`src/rtl/serial_pad_shifter.sv`:
```
`default_nettype none
// ============================================================================
// Module   : serial_pad_shifter
// Purpose  : Buffered multi-channel console-pad shifter; optional latch
//            counter output enabled by SERIAL_PAD_SHIFTER_LATCH_COUNT_EN.
// Revision : 1.0 - initial release
// ============================================================================
module serial_pad_shifter #(
  parameter int WIDTH      = 16,
  parameter int NUM_CH     = 1,
  parameter int DEPTH      = 4,
  parameter int SHIFT_EDGE = 0
) (
  input  logic                      clk,
  input  logic                      rst_n,
  input  logic                      latch_in,
  input  logic                      pad_clk_in,
  input  logic                      overread,
  input  logic [WIDTH*NUM_CH-1:0]   frame_data,
  input  logic                      frame_valid,
  output logic                      frame_ready,
  output logic [NUM_CH-1:0]         data_out,
  output logic [$clog2(DEPTH):0]    level,
  output logic [$clog2(WIDTH):0]    bit_count,
`ifdef SERIAL_PAD_SHIFTER_LATCH_COUNT_EN
  output logic [15:0]               latch_count,
`endif
  output logic                      underflow
);

  localparam int c_AW = $clog2(DEPTH);
  localparam int c_CW = $clog2(WIDTH);
  localparam int c_FW = WIDTH * NUM_CH;

  logic [2:0]          r_latch_sync;
  logic [2:0]          r_pclk_sync;
  logic [c_FW-1:0]     r_mem [DEPTH];
  logic [c_AW-1:0]     r_wr_ptr;
  logic [c_AW-1:0]     r_rd_ptr;
  logic [c_AW:0]       r_level;
  logic [c_FW-1:0]     r_shift;
  logic [NUM_CH-1:0]   r_data_out;
  logic [c_CW:0]       r_bit_count;
  logic                r_underflow;

  logic                w_latch_rise;
  logic                w_pclk_edge;
  logic                w_shift;
  logic                w_empty;
  logic                w_full;
  logic                w_push;
  logic                w_pop;
  logic [c_FW-1:0]     w_load_data;
  logic [c_FW-1:0]     w_shifted;
  logic [NUM_CH-1:0]   w_load_msb;
  logic [NUM_CH-1:0]   w_shift_msb;
  logic                w_last_bit;

  // Stage [1] is the synchronized level, stage [2] the history for edge detect.
  always_ff @(posedge clk or negedge rst_n) begin
    if (!rst_n) begin
      r_latch_sync <= '0;
      r_pclk_sync  <= '0;
    end else begin
      r_latch_sync <= {r_latch_sync[1:0], latch_in};
      r_pclk_sync  <= {r_pclk_sync[1:0], pad_clk_in};
    end
  end

  assign w_latch_rise = r_latch_sync[1] & ~r_latch_sync[2];
  assign w_pclk_edge  = (SHIFT_EDGE == 0) ? (r_pclk_sync[1] & ~r_pclk_sync[2])
                                          : (~r_pclk_sync[1] & r_pclk_sync[2]);
  // Latch high (including its rising-edge cycle) suppresses any shift.
  assign w_shift      = w_pclk_edge & ~r_latch_sync[1];

  assign w_empty      = (r_level == '0);
  assign w_full       = (r_level == (c_AW+1)'(DEPTH));
  assign w_push       = frame_valid & ~w_full;
  assign w_pop        = w_latch_rise & ~w_empty;
  assign w_load_data  = w_empty ? {c_FW{1'b1}} : r_mem[r_rd_ptr];
  assign w_last_bit   = (r_bit_count >= (c_CW+1)'(WIDTH - 1));

  always_comb begin
    w_shifted   = '0;
    w_load_msb  = '0;
    w_shift_msb = '0;
    for (int c = 0; c < NUM_CH; c++) begin
      w_shifted[c*WIDTH +: WIDTH] = {r_shift[c*WIDTH +: WIDTH-1], overread};
      w_shift_msb[c]              = r_shift[c*WIDTH + WIDTH - 2];
      w_load_msb[c]               = w_load_data[c*WIDTH + WIDTH - 1];
    end
  end

  always_ff @(posedge clk) begin
    if (w_push) begin
      r_mem[r_wr_ptr] <= frame_data;
    end
  end

  always_ff @(posedge clk or negedge rst_n) begin
    if (!rst_n) begin
      r_wr_ptr <= '0;
      r_rd_ptr <= '0;
      r_level  <= '0;
    end else begin
      if (w_push) r_wr_ptr <= r_wr_ptr + 1'b1;
      if (w_pop)  r_rd_ptr <= r_rd_ptr + 1'b1;
      case ({w_push, w_pop})
        2'b10:   r_level <= r_level + 1'b1;
        2'b01:   r_level <= r_level - 1'b1;
        default: r_level <= r_level;
      endcase
    end
  end

  // Once a frame is exhausted the output follows the live overread value.
  always_ff @(posedge clk or negedge rst_n) begin
    if (!rst_n) begin
      r_shift     <= '1;
      r_data_out  <= '1;
      r_bit_count <= (c_CW+1)'(WIDTH);
      r_underflow <= 1'b0;
    end else begin
      r_underflow <= w_latch_rise & w_empty;
      if (w_latch_rise) begin
        r_shift     <= w_load_data;
        r_data_out  <= w_load_msb;
        r_bit_count <= '0;
      end else if (w_shift) begin
        r_shift    <= w_shifted;
        r_data_out <= w_last_bit ? {NUM_CH{overread}} : w_shift_msb;
        if (r_bit_count != (c_CW+1)'(WIDTH)) begin
          r_bit_count <= r_bit_count + 1'b1;
        end
      end
    end
  end

`ifdef SERIAL_PAD_SHIFTER_LATCH_COUNT_EN
  logic [15:0] r_latch_count;

  always_ff @(posedge clk or negedge rst_n) begin
    if (!rst_n) begin
      r_latch_count <= '0;
    end else if (w_latch_rise) begin
      r_latch_count <= r_latch_count + 16'd1;
    end
  end

  assign latch_count = r_latch_count;
`endif

  assign frame_ready = ~w_full;
  assign data_out    = r_data_out;
  assign level       = r_level;
  assign bit_count   = r_bit_count;
  assign underflow   = r_underflow;

endmodule
`default_nettype wire

```
`config.mk`:
```
export PLATFORM = asap7
export DESIGN_NAME = serial_pad_shifter
export DESIGN_NICKNAME = d
export VERILOG_FILES = /design/src/rtl/serial_pad_shifter.sv
export SDC_FILE = /design/constraint.sdc
export NUM_CORES = 1
export LEC_CHECK = 0
export ABC_AREA = 1
export BUFFER_PORTS_ARGS = -buffer_cell BUFx2_ASAP7_75t_R
export CORE_MARGIN = 1
export CORE_UTILIZATION = 59
export CORNER = BC
export DETAILED_ROUTE_END_ITERATION = 12
export PLACE_DENSITY = 0.82
export SYNTH_ARGS = -nofsm -noshare
export SYNTH_HDL_FRONTEND = slang
export SYNTH_SLANG_ARGS = --single-unit
export TNS_END_PERCENT = 1
```
`constraint.sdc`:
```
# times in ps, capacitances in fF
create_clock -name clk -period 228 [get_ports clk]
set_clock_uncertainty 15 [all_clocks]
set_input_delay 11.4 -clock clk [delete_from_list [all_inputs] [get_ports clk]]
set_output_delay 11.4 -clock clk [all_outputs]
set_load 1 [all_outputs]
```
Word-level counts from Yosys, hierarchy flattened
Memory sizes are Yosys's and may differ from the RTL's.
Index checks and enable logic that the tools add are counted.
Operators by class
  add/sub/neg operators: 5
  multiply operators: 0
  divide/modulo/power cells: 0
  $lt $le $gt $ge: 1
  eq/ne operators: 4
  shift-type cells: 0
  muxes and demuxes: 12
  bitwise gates (word level): 11
  reductions and logical operators: 5
Operators by type and width (number)
  two-way mux 15 bit: 2
  two-way mux 16 bit: 1
  two-way mux 5 bit: 3
  bitwise AND 1 bit: 6
  one-hot mux 3 bit (2 select lines): 1
  nonzero test 2 bit: 3
  adder 5 x 1 -> 5 bit, second input constant: 1
  greater-or-equal comparator 5 x 4 -> 1 bit, second input constant: 1
  two-way mux 1 bit: 5
  != test 5 bit, second input constant: 1
  inverter 1 bit: 5
  adder 2 x 1 -> 2 bit, second input constant: 2
  adder 3 x 1 -> 3 bit, second input constant: 1
  == test 3 bit, second input constant: 1
  zero test 3 bit: 1
  subtractor 3 x 1 -> 3 bit, second input constant: 1
  == test 2 x 1 -> 1 bit, second input constant: 1
  == test 2 bit, second input constant: 1
  AND reduction 2 bit: 1
Storage, ports and cells
  register bits after elaboration: 35
  latch bits: 0
  bits in writable memories: 64
  memory bits (read-only): 0
  input bits: 22
  word-level logic and storage cells: 48
  memories kept: 1
Memories
  r_mem: words 4, width 16, read ports 1, clocked after Yosys merged registers in 0, wr ports 1, line 37  | logic [c_FW-1:0] r_mem [DEPTH];

Longest topological paths before layout
Gate-level depths: netlist (run 1).
  depth after elaboration: 5
  gate-level depth with buffers: 8
  mapped depth without buffers: 7

Worst setup path before layout (run 1)
OpenSTA, ideal clock, no wires.
  path kind: reg2reg
  start point: reg r_level[0] (netlist: level[0])
  end point: mem r_mem[3][0] (netlist name)
  library setup time: 15.0 ps
  arrival time: 174.1 ps
  path slack: 23.9 ps
  cell stages (with the launch flop): 8
  buffers on the path: 1
  clock period less this slack: 204.1 ps
  path through: DFFASRHQNx1 > NAND2x2 > OAI21x1 > NOR2x2 > NAND2x2 > BUFx6f > NAND2x1 > OA21x2
Between the ends
  longest elaborated chain between the ends: 5
Ends and longest elaborated chain
  start: declaration: line 40  | logic [c_AW:0] r_level;
  start signal: assignment: line 109  | 2'b10: r_level <= r_level + 1'b1;
  start signal: assignment: line 110  | 2'b01: r_level <= r_level - 1'b1;
  start signal: assignment: line 111  | default: r_level <= r_level;
  == test 3 bit: line 77  | assign w_full = (r_level == (c_AW+1)'(DEPTH));
  inverter 1 bit: line 78  | assign w_push = frame_valid & ~w_full;
  bitwise AND 1 bit: line 78
  two-way mux 1 bit: line 95  | if (w_push) begin
  two-way mux 1 bit (not written as such): line 96  | r_mem[r_wr_ptr] <= frame_data;
  end: declaration: line 37
Every way passes these cells.

Final worst setup path (run 1)
  start point: reg r_level[0] (netlist: level[0])
  end point: mem r_mem[3][9] (netlist name)
The elaborated chain is that of the path after synthesis.

==> run metrics, run 1 <==
pin count of the biggest net entering global routing=33; htree depth=3; most frequent cells in the layout=BUFx2, NAND2x1, DFFHQNx1; Ant. Diodes=0; CTS Sinks=99; M3 wire len=649 um; RSZ-0062 raised after global routing=no; Min Hold Slack=between 1 and 1.5 ps; Final Hold Violating Endpoints=0; crit-path max FO=32; hold path cells=5; crit path capture type=flip-flop; Worst Reg-to-Reg Cells=8; Peak supply drop=16.3 mV; reg2reg end=r_mem[3][9]$_DFFE_PP_; Cells after DPL=~650; relative slew slack=74.3%; Util after Layout=a little under three quarters; GRT Total Usage=under 10%; CP max stage delay=~55 ps; M4 Wirelength=105 um; WS Path Type=flip-flop to flip-flop; max layer used=M5; GRT Residual Overflow=0; CP top delay family=simple AND/OR/NAND/NOR gates; router iterations before antenna repair=3; routability cong.=0.558; LEAKAGE=just under 50 nW; crit-path cells=NAND2x2 -> OAI21x1 -> NOR2x2 -> NAND2x2 -> BUFx6f -> NAND2x1 -> OA21x2 -> BUFx2; R2R Path Start=level[0]$_DFFE_PN0P_; Vias=between 4,000 and 5,000; post-route insts no fill=757; synth warn=1; # rows=40; Hold EP=r_mem[1][4]$_DFFE_PP_; Yosys cell types=26; CP Buf/Inv Count=2; Slowest-stage cell, CP=DFFASRHQNx1; number of max-cap violations=0; Final Max Tran Viols=0; Synth Cell Area=70.7 um2; Pwr Total=~3.3 mW; most common cell after layout, fill and taps aside=BUFx2; setup ws final=-6.93 ps; Clk Latency, worst-skew pair=roughly 49 ps; M2 wire length=485 um; PD cells=39,100 nW/um2; Post-CTS Hold Fix Bufs=94; Clk Tree Root Cell=BUFx4; port bufs=32; Yosys reg bits=~100; failing checks=negative setup slack; final wirelength=approximately 1.3 mm; Routed Antenna Nets=0; starting DRC count in detailed routing=slightly below 100; Worst path most repeated cell=NAND2x2; estimated wirelength of the detail-placed design=approximately 770 um; global-route wire length before repair=2.14 mm; CP Launch Type=flip-flop; crit path DAT=~260 ps; Die ar.=168 um2; CTS Buffer Depth=2; syn_area_per_cell=0.138 um2; fraction of layout cells with a size suffix above 1=40.3%; drt wl/cell=1.67 um; vias in the first global route=4,636; CTS tree=built; total CTS buffers=9; hold crit path type=input port to flip-flop; worst hold start=frame_data[4]; worst slew pin tran=82.2 ps; Die H=12.9 um; Area Overhead vs Synth=19.2%; Cells after Synth=512; Layout Nets=694; fmax=4260 MHz; CTS resizes=0; Starting Density=60.0%; post-CTS setup buffer count=0; fill count=577; fin crit share=103%; status=finished with violations; setup slack, reg-to-reg=-7 ps; DRC Markers=0; CP required=255 ps; DR vias/cell=around 6.5; I/O pin count=33; fin crit period=235 ps; Clock transition at path regs=19 ps; Die Width=12.9 um; core box area=118 um2; post-synthesis sequential area ratio=a little under half; endpoints failing setup=1
-- routing by layer --
layer	up-vias	GRT usage [%]
M1	1930	-
M2	2697	22.6
M3	236	20.4
M4	26	2.61
M5	0	2.62
M6	0	0
M7	-	0
-- layout make-up --
cell class | count | area (um2) | share of cell area, %
tie | 35 | 1.53 | 1.82
clock inverter | 1 | 0.0437 | 0.0519
clock buffer | 15 | 1.40 | 1.66
timing repair buffer | 145 | 11.2 | 13.2
sequential | 99 | 31.9 | 37.9
inverter | 30 | 1.37 | 1.63
multi-input combinational | 352 | 34.6 | 41.0
tap | 80 | 2.33 | 2.77
-- logic make-up after synthesis --
kind of cell | after synthesis | share of synthesized area [%]
simple gates | 200 | 25.6
compound gates | 145 | 21.6
flops | 99 | 45.1
buf+inv | 60 | 5.96
xor+xnor | 7 | 1.59
other cells | 1 | 0.0618
-- synth_stat cells, drive strengths merged --
cell type	n	area [um2]
AND3	17	1.49
BUF	30	2.84
OR2	1	0.0875
NOR3	2	0.321
NOR2	21	1.95
INV	30	1.37
AOI21	17	1.98
NAND3	1	0.160
AND2	34	2.97
AO21	25	2.19
XNOR2	1	0.160
XOR2	6	0.962
DFFASRHQN	35	13.3
DFFHQN	64	18.7
TIEHI	1	0.0437
OAI21	42	4.90
OR4	1	0.102
OA21	61	6.23
NAND2	123	11.1
-- per-stage QoR --
| step | setup TNS [ps] | area (um2) | setup slack (ps) |
|---|---|---|---|
| global placement | 0 | 75.9 | 24.0 |
| global route | 0 | 84.3 | 3.85 |
| floorplan | 0 | 72.2 | 23.9 |
| finish | -6.93 | 84.3 | -6.93 |
| CTS | 0 | 84.2 | 12.5 |
| detailed placement | 0 | 75.9 | 21.3 |
-- tightest hold or removal path, stage by stage --
cell and delay [ps]:
BUFx2 10, BUFx2 12, BUFx2 12, BUFx2 15, OA21x2 17
-- report_power, final --
part / internal, mW / total, mW / switching [mW]
Sequential: 1.14 / 1.37 / 0.230
Combinational: 0.814 / 1.59 / 0.773
Clock: 0.134 / 0.338 / 0.204
Total: 2.09 / 3.30 / 1.21
-- state kept, by name (all words and copies together) (netlist names) --
| name | count |
|---|---|
| bit_count | 5 |
| data_out | 1 |
| level | 3 |
| r_latch_sync | 3 |
| r_mem | 64 |
| r_pclk_sync | 3 |
| r_rd_ptr | 2 |
| r_shift | 15 |
| r_wr_ptr | 2 |
| underflow | 1 |
-- worst max-delay path by stage --
stage / end / startpoint / depth (start not counted) / slack, ps
floorplan: r_mem[3][0]$_DFFE_PP_ / level[0]$_DFFE_PN0P_ / 7 / 24
global placement: r_mem[3][5]$_DFFE_PP_ / level[0]$_DFFE_PN0P_ / 6 / 24
detailed placement: r_mem[3][11]$_DFFE_PP_ / level[0]$_DFFE_PN0P_ / 7 / 21
CTS: r_mem[3][13]$_DFFE_PP_ / level[0]$_DFFE_PN0P_ / 8 / 12
global route: r_mem[3][13]$_DFFE_PP_ / level[0]$_DFFE_PN0P_ / 8 / 4
finish: r_mem[3][9]$_DFFE_PP_ / level[0]$_DFFE_PN0P_ / 8 / -7
(Power assumes the default switching activity.)
==> run 2, diff against run 1 <==
--- a/config.mk
+++ b/config.mk
@@ -12,6 +12,7 @@
 export CORNER = BC
 export DETAILED_ROUTE_END_ITERATION = 12
 export PLACE_DENSITY = 0.82
+export SETUP_SLACK_MARGIN = 10.0
 export SYNTH_ARGS = -nofsm -noshare
 export SYNTH_HDL_FRONTEND = slang
 export SYNTH_SLANG_ARGS = --single-unit
==> run metrics, run 2 (same netlist as run 1, synthesis figures left out) <==
status=finished, final reports clean; router iterations before antenna repair=3; pin count of the biggest net entering global routing=33; Internal Power=around 2.1 mW; core box area=about 120 um2; hold crit path type=input port to flip-flop; crit path DAT=~250 ps; Vias=4,868; Sw Share=36.6%; Area Overhead vs Synth=19.5%; htree depth=3; Final Hold Violating Endpoints=0; I/O pin count=33; Layout Nets=696; NetSw=1.21 mW; setup slack at placement=21.3 ps; Peak supply drop=16.4 mV; total CTS buffers=9; M3 wire len=638 um; most frequent cells in the layout=BUFx2, NAND2x1, DFFHQNx1; worst slew pin tran=a little under 80 ps; endpoints failing setup=0; Cells after DPL=645; CP required=between 200 and 300 ps; drt wl/cell=1.66 um; GRT Residual Overflow=0; Most flops, register=r_mem; Clk Tree Root Cell=BUFx4; fmax=between 4000 and 5000 MHz; Clk Latency, worst-skew pair=49 ps; global-route wire length before repair=2.14 mm; DR vias/cell=6.41; fraction of layout cells with a size suffix above 1=40.5%; starting DRC count in detailed routing=100; vias in the first global route=roughly 4,600; estimated wirelength of the detail-placed design=about 770 um; LEAKAGE=48.7 nW; Die H=12.9 um; max reg flops=64; Die Width=12.9 um; fin crit period=227 ps; DRC Markers=0; M2 wire length=487 um; crit path capture type=flip-flop; CTS tree=built; # rows=40; setup TNS=0 ps; fin crit share=99.5%; Clock transition at path regs=19 ps; crit-path max FO=32; GRT Total Usage=9.88%; RSZ-0062 raised after global routing=no; post-route insts no fill=759; WS Path Type=flip-flop to flip-flop; CP Launch Type=flip-flop; number of max-cap violations=0; CTS Buffer Depth=2; routability cong.=roughly 0.56; most common cell after layout, fill and taps aside=BUFx2; Clock power frac=about a tenth; Die ar.=168 um2; PD cells=39,000 nW/um2; Final Max Tran Viols=0; Starting Density=60.0%; Ant. Diodes=0; Routed Antenna Nets=0; Reg power frac=41.6%; CTS resizes=0; CTS Sinks=99; final wirelength=roughly 1.3 mm; Min Hold Slack=1.61 ps; port bufs=32; Comb power frac=between 40 and 50%; relative slew slack=75.3%; M4 Wirelength=108 um; setup ws final=1.03 ps
==> run 2: per-layer routing <==
metal / vias to the layer above / share of wire (%) / global-route usage (%)
M5: 0 / 2.0 / 2.62
M2: 2671 / 39 / 22.6
M4: 28 / 8.6 / 2.61
M3: 235 / 51 / 20.4
M6: 0 / 0 / 0
M7: - / 0 / 0
M1: 1934 / - / -
==> run 2: path summary, 6_finish.rpt <==
check	slack, ps	end	cells past startpoint	from
max reg2reg	1	r_mem[3][9]$_DFFE_PP_	8	level[0]$_DFFE_PN0P_
max in group asynchronous	142	r_shift[12]$_DFFE_PN1P_	6	rst_n
min in group asynchronous	10	bit_count[0]$_DFFE_PN0P_	6	rst_n
min reg2reg	16	r_pclk_sync[1]$_DFF_PN0_	1	r_pclk_sync[0]$_DFF_PN0_
min	2	r_mem[1][4]$_DFFE_PP_	5	frame_data[4]
max	1	r_mem[3][9]$_DFFE_PP_	8	level[0]$_DFFE_PN0P_
==> run 2: cell type report <==
cell class / instances / area [um2]
multi-input combinational: 352 / 34.6
fill: 573 / 33.3
sequential: 99 / 31.9
timing repair buffer: 147 / 11.3
tap: 80 / 2.33
tie: 35 / 1.53
clock buffer: 15 / 1.40
inverter: 30 / 1.37
clock inverter: 1 / 0.0437
==> run 2: metrics by stage <==
step / total power [mW] / utilization (%) / area [um2]
3_3_place_gp: 2.86 / 64.4 / 75.9
2_1_floorplan: 2.73 / - / 72.2
6_report: 3.30 / 71.7 / 84.5
3_5_place_dp: 2.88 / 64.4 / 75.9
5_1_grt: 3.41 / 71.7 / 84.5
4_1_cts: 3.29 / 71.4 / 84.1
==> run 2: power by group through the flow <==
stage | clock [mW] | combinational [mW] | sequential, mW
2_1_floorplan | 0 | 1.37 | 1.36
3_3_place_gp | 0 | 1.47 | 1.39
3_5_place_dp | 0 | 1.49 | 1.39
4_1_cts | 0.340 | 1.57 | 1.37
5_1_grt | 0.359 | 1.66 | 1.39
6_report | 0.338 | 1.59 | 1.37
==> run 2: worst max-delay path: stages, from the launching register on <==
cell	delay [ps]
DFFASRHQNx1	54
NAND2x2	14
OAI21x1	21
NOR2x2	21
NAND2x2	8
BUFx6f	18
NAND2x1	18
OA21x2	17
BUFx2	13
==> run 2: repair_timing <==
item                                    in CTS  in global routing
setup buffers                                0                  2
endpoints found under the setup margin       0                  9
endpoints found under the hold margin      108                  6
hold buffers                                93                  3
==> run 3, diff against run 2 <==
--- a/config.mk
+++ b/config.mk
@@ -8,10 +8,11 @@
 export ABC_AREA = 1
 export BUFFER_PORTS_ARGS = -buffer_cell BUFx2_ASAP7_75t_R
 export CORE_MARGIN = 1
-export CORE_UTILIZATION = 59
+export CORE_UTILIZATION = 30
 export CORNER = BC
 export DETAILED_ROUTE_END_ITERATION = 12
-export PLACE_DENSITY = 0.82
+export PLACE_DENSITY = 0.49
+export REMOVE_ABC_BUFFERS = 1
 export SETUP_SLACK_MARGIN = 10.0
 export SYNTH_ARGS = -nofsm -noshare
 export SYNTH_HDL_FRONTEND = slang
==> run metrics, run 3 (same netlist as run 1, synthesis figures left out) <==
Layout Nets=703; max reg flops=64; estimated wirelength of the detail-placed design=901 um; post-route insts no fill=between 700 and 800; fin crit period=210 ps; crit path DAT=between 200 and 250 ps; Clk Tree Root Cell=BUFx4; WS Path Type=flip-flop to flip-flop; Starting Density=30.6%; starting DRC count in detailed routing=38; CP required=about 260 ps; total CTS buffers=9; relative slew slack=between 60 and 70%; Hold EP=r_mem[0][14]$_DFFE_PP_; fraction of layout cells with a size suffix above 1=41.3%; Ant. Diodes=0; GRT Total Usage=approximately 6%; Final Max Tran Viols=0; Worst path most repeated cell=NAND2x2; Die ar.=~300 um2; Clock transition at path regs=22 ps; most common cell after layout, fill and taps aside=BUFx2; CP Launch Type=flip-flop; PD cells=39,200 nW/um2; global-route wire length before repair=2.29 mm; vias in the first global route=4,673; crit-path max FO=18; DR vias/cell=6.00; routability cong.=around 0.52; final wirelength=roughly 1.4 mm; endpoints failing setup=0; CP max stage delay=52 ps; DRC Markers=0; fill count=1,156; Final Hold Violating Endpoints=0; Most flops, register=r_mem; Routed Antenna Nets=0; hold crit path type=input port to flip-flop; LEAKAGE=49.9 nW; fin crit share=92.2%; Worst Reg-to-Reg Cells=7; pin count of the biggest net entering global routing=33; port bufs=32; CTS Buffer Depth=2; htree depth=3; router iterations before antenna repair=3; CTS Sinks=99; fmax=4760 MHz; Die Width=17.4 um; # rows=56; setup slack, reg-to-reg=18 ps; Die H=17.4 um; Area Overhead vs Synth=22.7%; crit path capture type=flip-flop; R2R Path Start=level[0]$_DFFE_PN0P_; status=finished, final reports clean; Vias=4,788; worst slew pin tran=123 ps; CTS tree=built; RSZ-0062 raised after global routing=no; Pwr Total=between 3 and 4 mW; Slowest-stage cell, CP=DFFASRHQNx1; reg2reg end=r_mem[3][3]$_DFFE_PP_; hold path cells=6; worst hold start=frame_data[14]; I/O pin count=33; drt wl/cell=1.75 um; CTS resizes=0; GRT Residual Overflow=0; most frequent cells in the layout=BUFx2, NAND2x1, DFFHQNx1; Clk Latency, worst-skew pair=roughly 50 ps; crit-path cells=NAND2x2 -> OAI21x1 -> NOR2x2 -> NAND2x2 -> BUFx6f -> OA21x2 -> BUFx2; Peak supply drop=between 9 and 10 mV; number of max-cap violations=0; Cells after DPL=680; core box area=around 230 um2
## run 3: where the power goes
| group | leakage [nW] | switching, mW | internal (mW) | total, mW |
|---|---|---|---|---|
| Sequential | 13.4 | 0.226 | 1.14 | 1.37 |
| Combinational | 34.9 | 0.779 | 0.825 | 1.60 |
| Clock | 1.62 | 0.237 | 0.191 | 0.429 |
## run 3: worst max path at each step
stage	start	endpoint	slack [ps]	cells after the start
after floorplan	r_rd_ptr[0]$_DFFE_PN0P_	data_out$_DFFE_PN1P_	-112	5
after global routing	level[1]$_DFFE_PN0P_	r_mem[3][3]$_DFFE_PP_	10	8
final	level[0]$_DFFE_PN0P_	r_mem[3][3]$_DFFE_PP_	18	7
after global placement	level[0]$_DFFE_PN0P_	r_mem[1][12]$_DFFE_PP_	19	7
after CTS	level[0]$_DFFE_PN0P_	r_mem[3][3]$_DFFE_PP_	17	8
after detailed placement	level[0]$_DFFE_PN0P_	r_mem[1][2]$_DFFE_PP_	17	7
## run 3: routing by layer
layer  GRT usage [%]  wire [um]  up-vias
M7                 0          0        -
M2              13.8        614     2687
M5              1.66         30        0
M6                 0          0        0
M3              12.1        690      128
M4              1.53         63       25
M1                 -          -     1948
## run 3: critical path: cells and delay by family, from the launching register on
| family | cells | cell delay [ps] |
|---|---|---|
| AOI/OAI and AO/OA | 2 | 48 |
| buffers and inverters | 2 | 30 |
| and+or+nand+nor | 3 | 46 |
| DFF | 1 | 52 |
## run 3: what timing repair did
item | 4_1_cts | 5_1_grt
setup buffers | 0 | 2
hold endpoints to repair | 101 | 0
endpoints found under the setup margin | 0 | 7
hold buffers | 100 | 0
## run 3: layout make-up
type | count | area, um2 | share of cell area [%]
tie | 35 | 1.53 | 1.76
inverter | 30 | 1.37 | 1.58
timing repair buffer | 154 | 12.0 | 13.8
tap | 112 | 3.27 | 3.76
sequential | 99 | 31.9 | 36.8
multi-input combinational | 352 | 34.6 | 39.8
clock inverter | 3 | 0.539 | 0.621
clock buffer | 13 | 1.66 | 1.91
## run 3: stage by stage
stage / TNS [ps] / worst slack (ps) / instance area (um2) / utilization [%] / hold slack [ps]
floorplan: -2345 / -112 / 69.4 / - / -29.4
global placement: 0 / 19.3 / 77.1 / 33.4 / -2.23
detailed placement: 0 / 17.0 / 77.1 / 33.4 / -2.39
CTS: 0 / 17.2 / 86.6 / 37.5 / 4.37
global route: 0 / 10.0 / 86.8 / 37.6 / 6.39
finish: 0 / 17.7 / 86.8 / 37.6 / 6.79
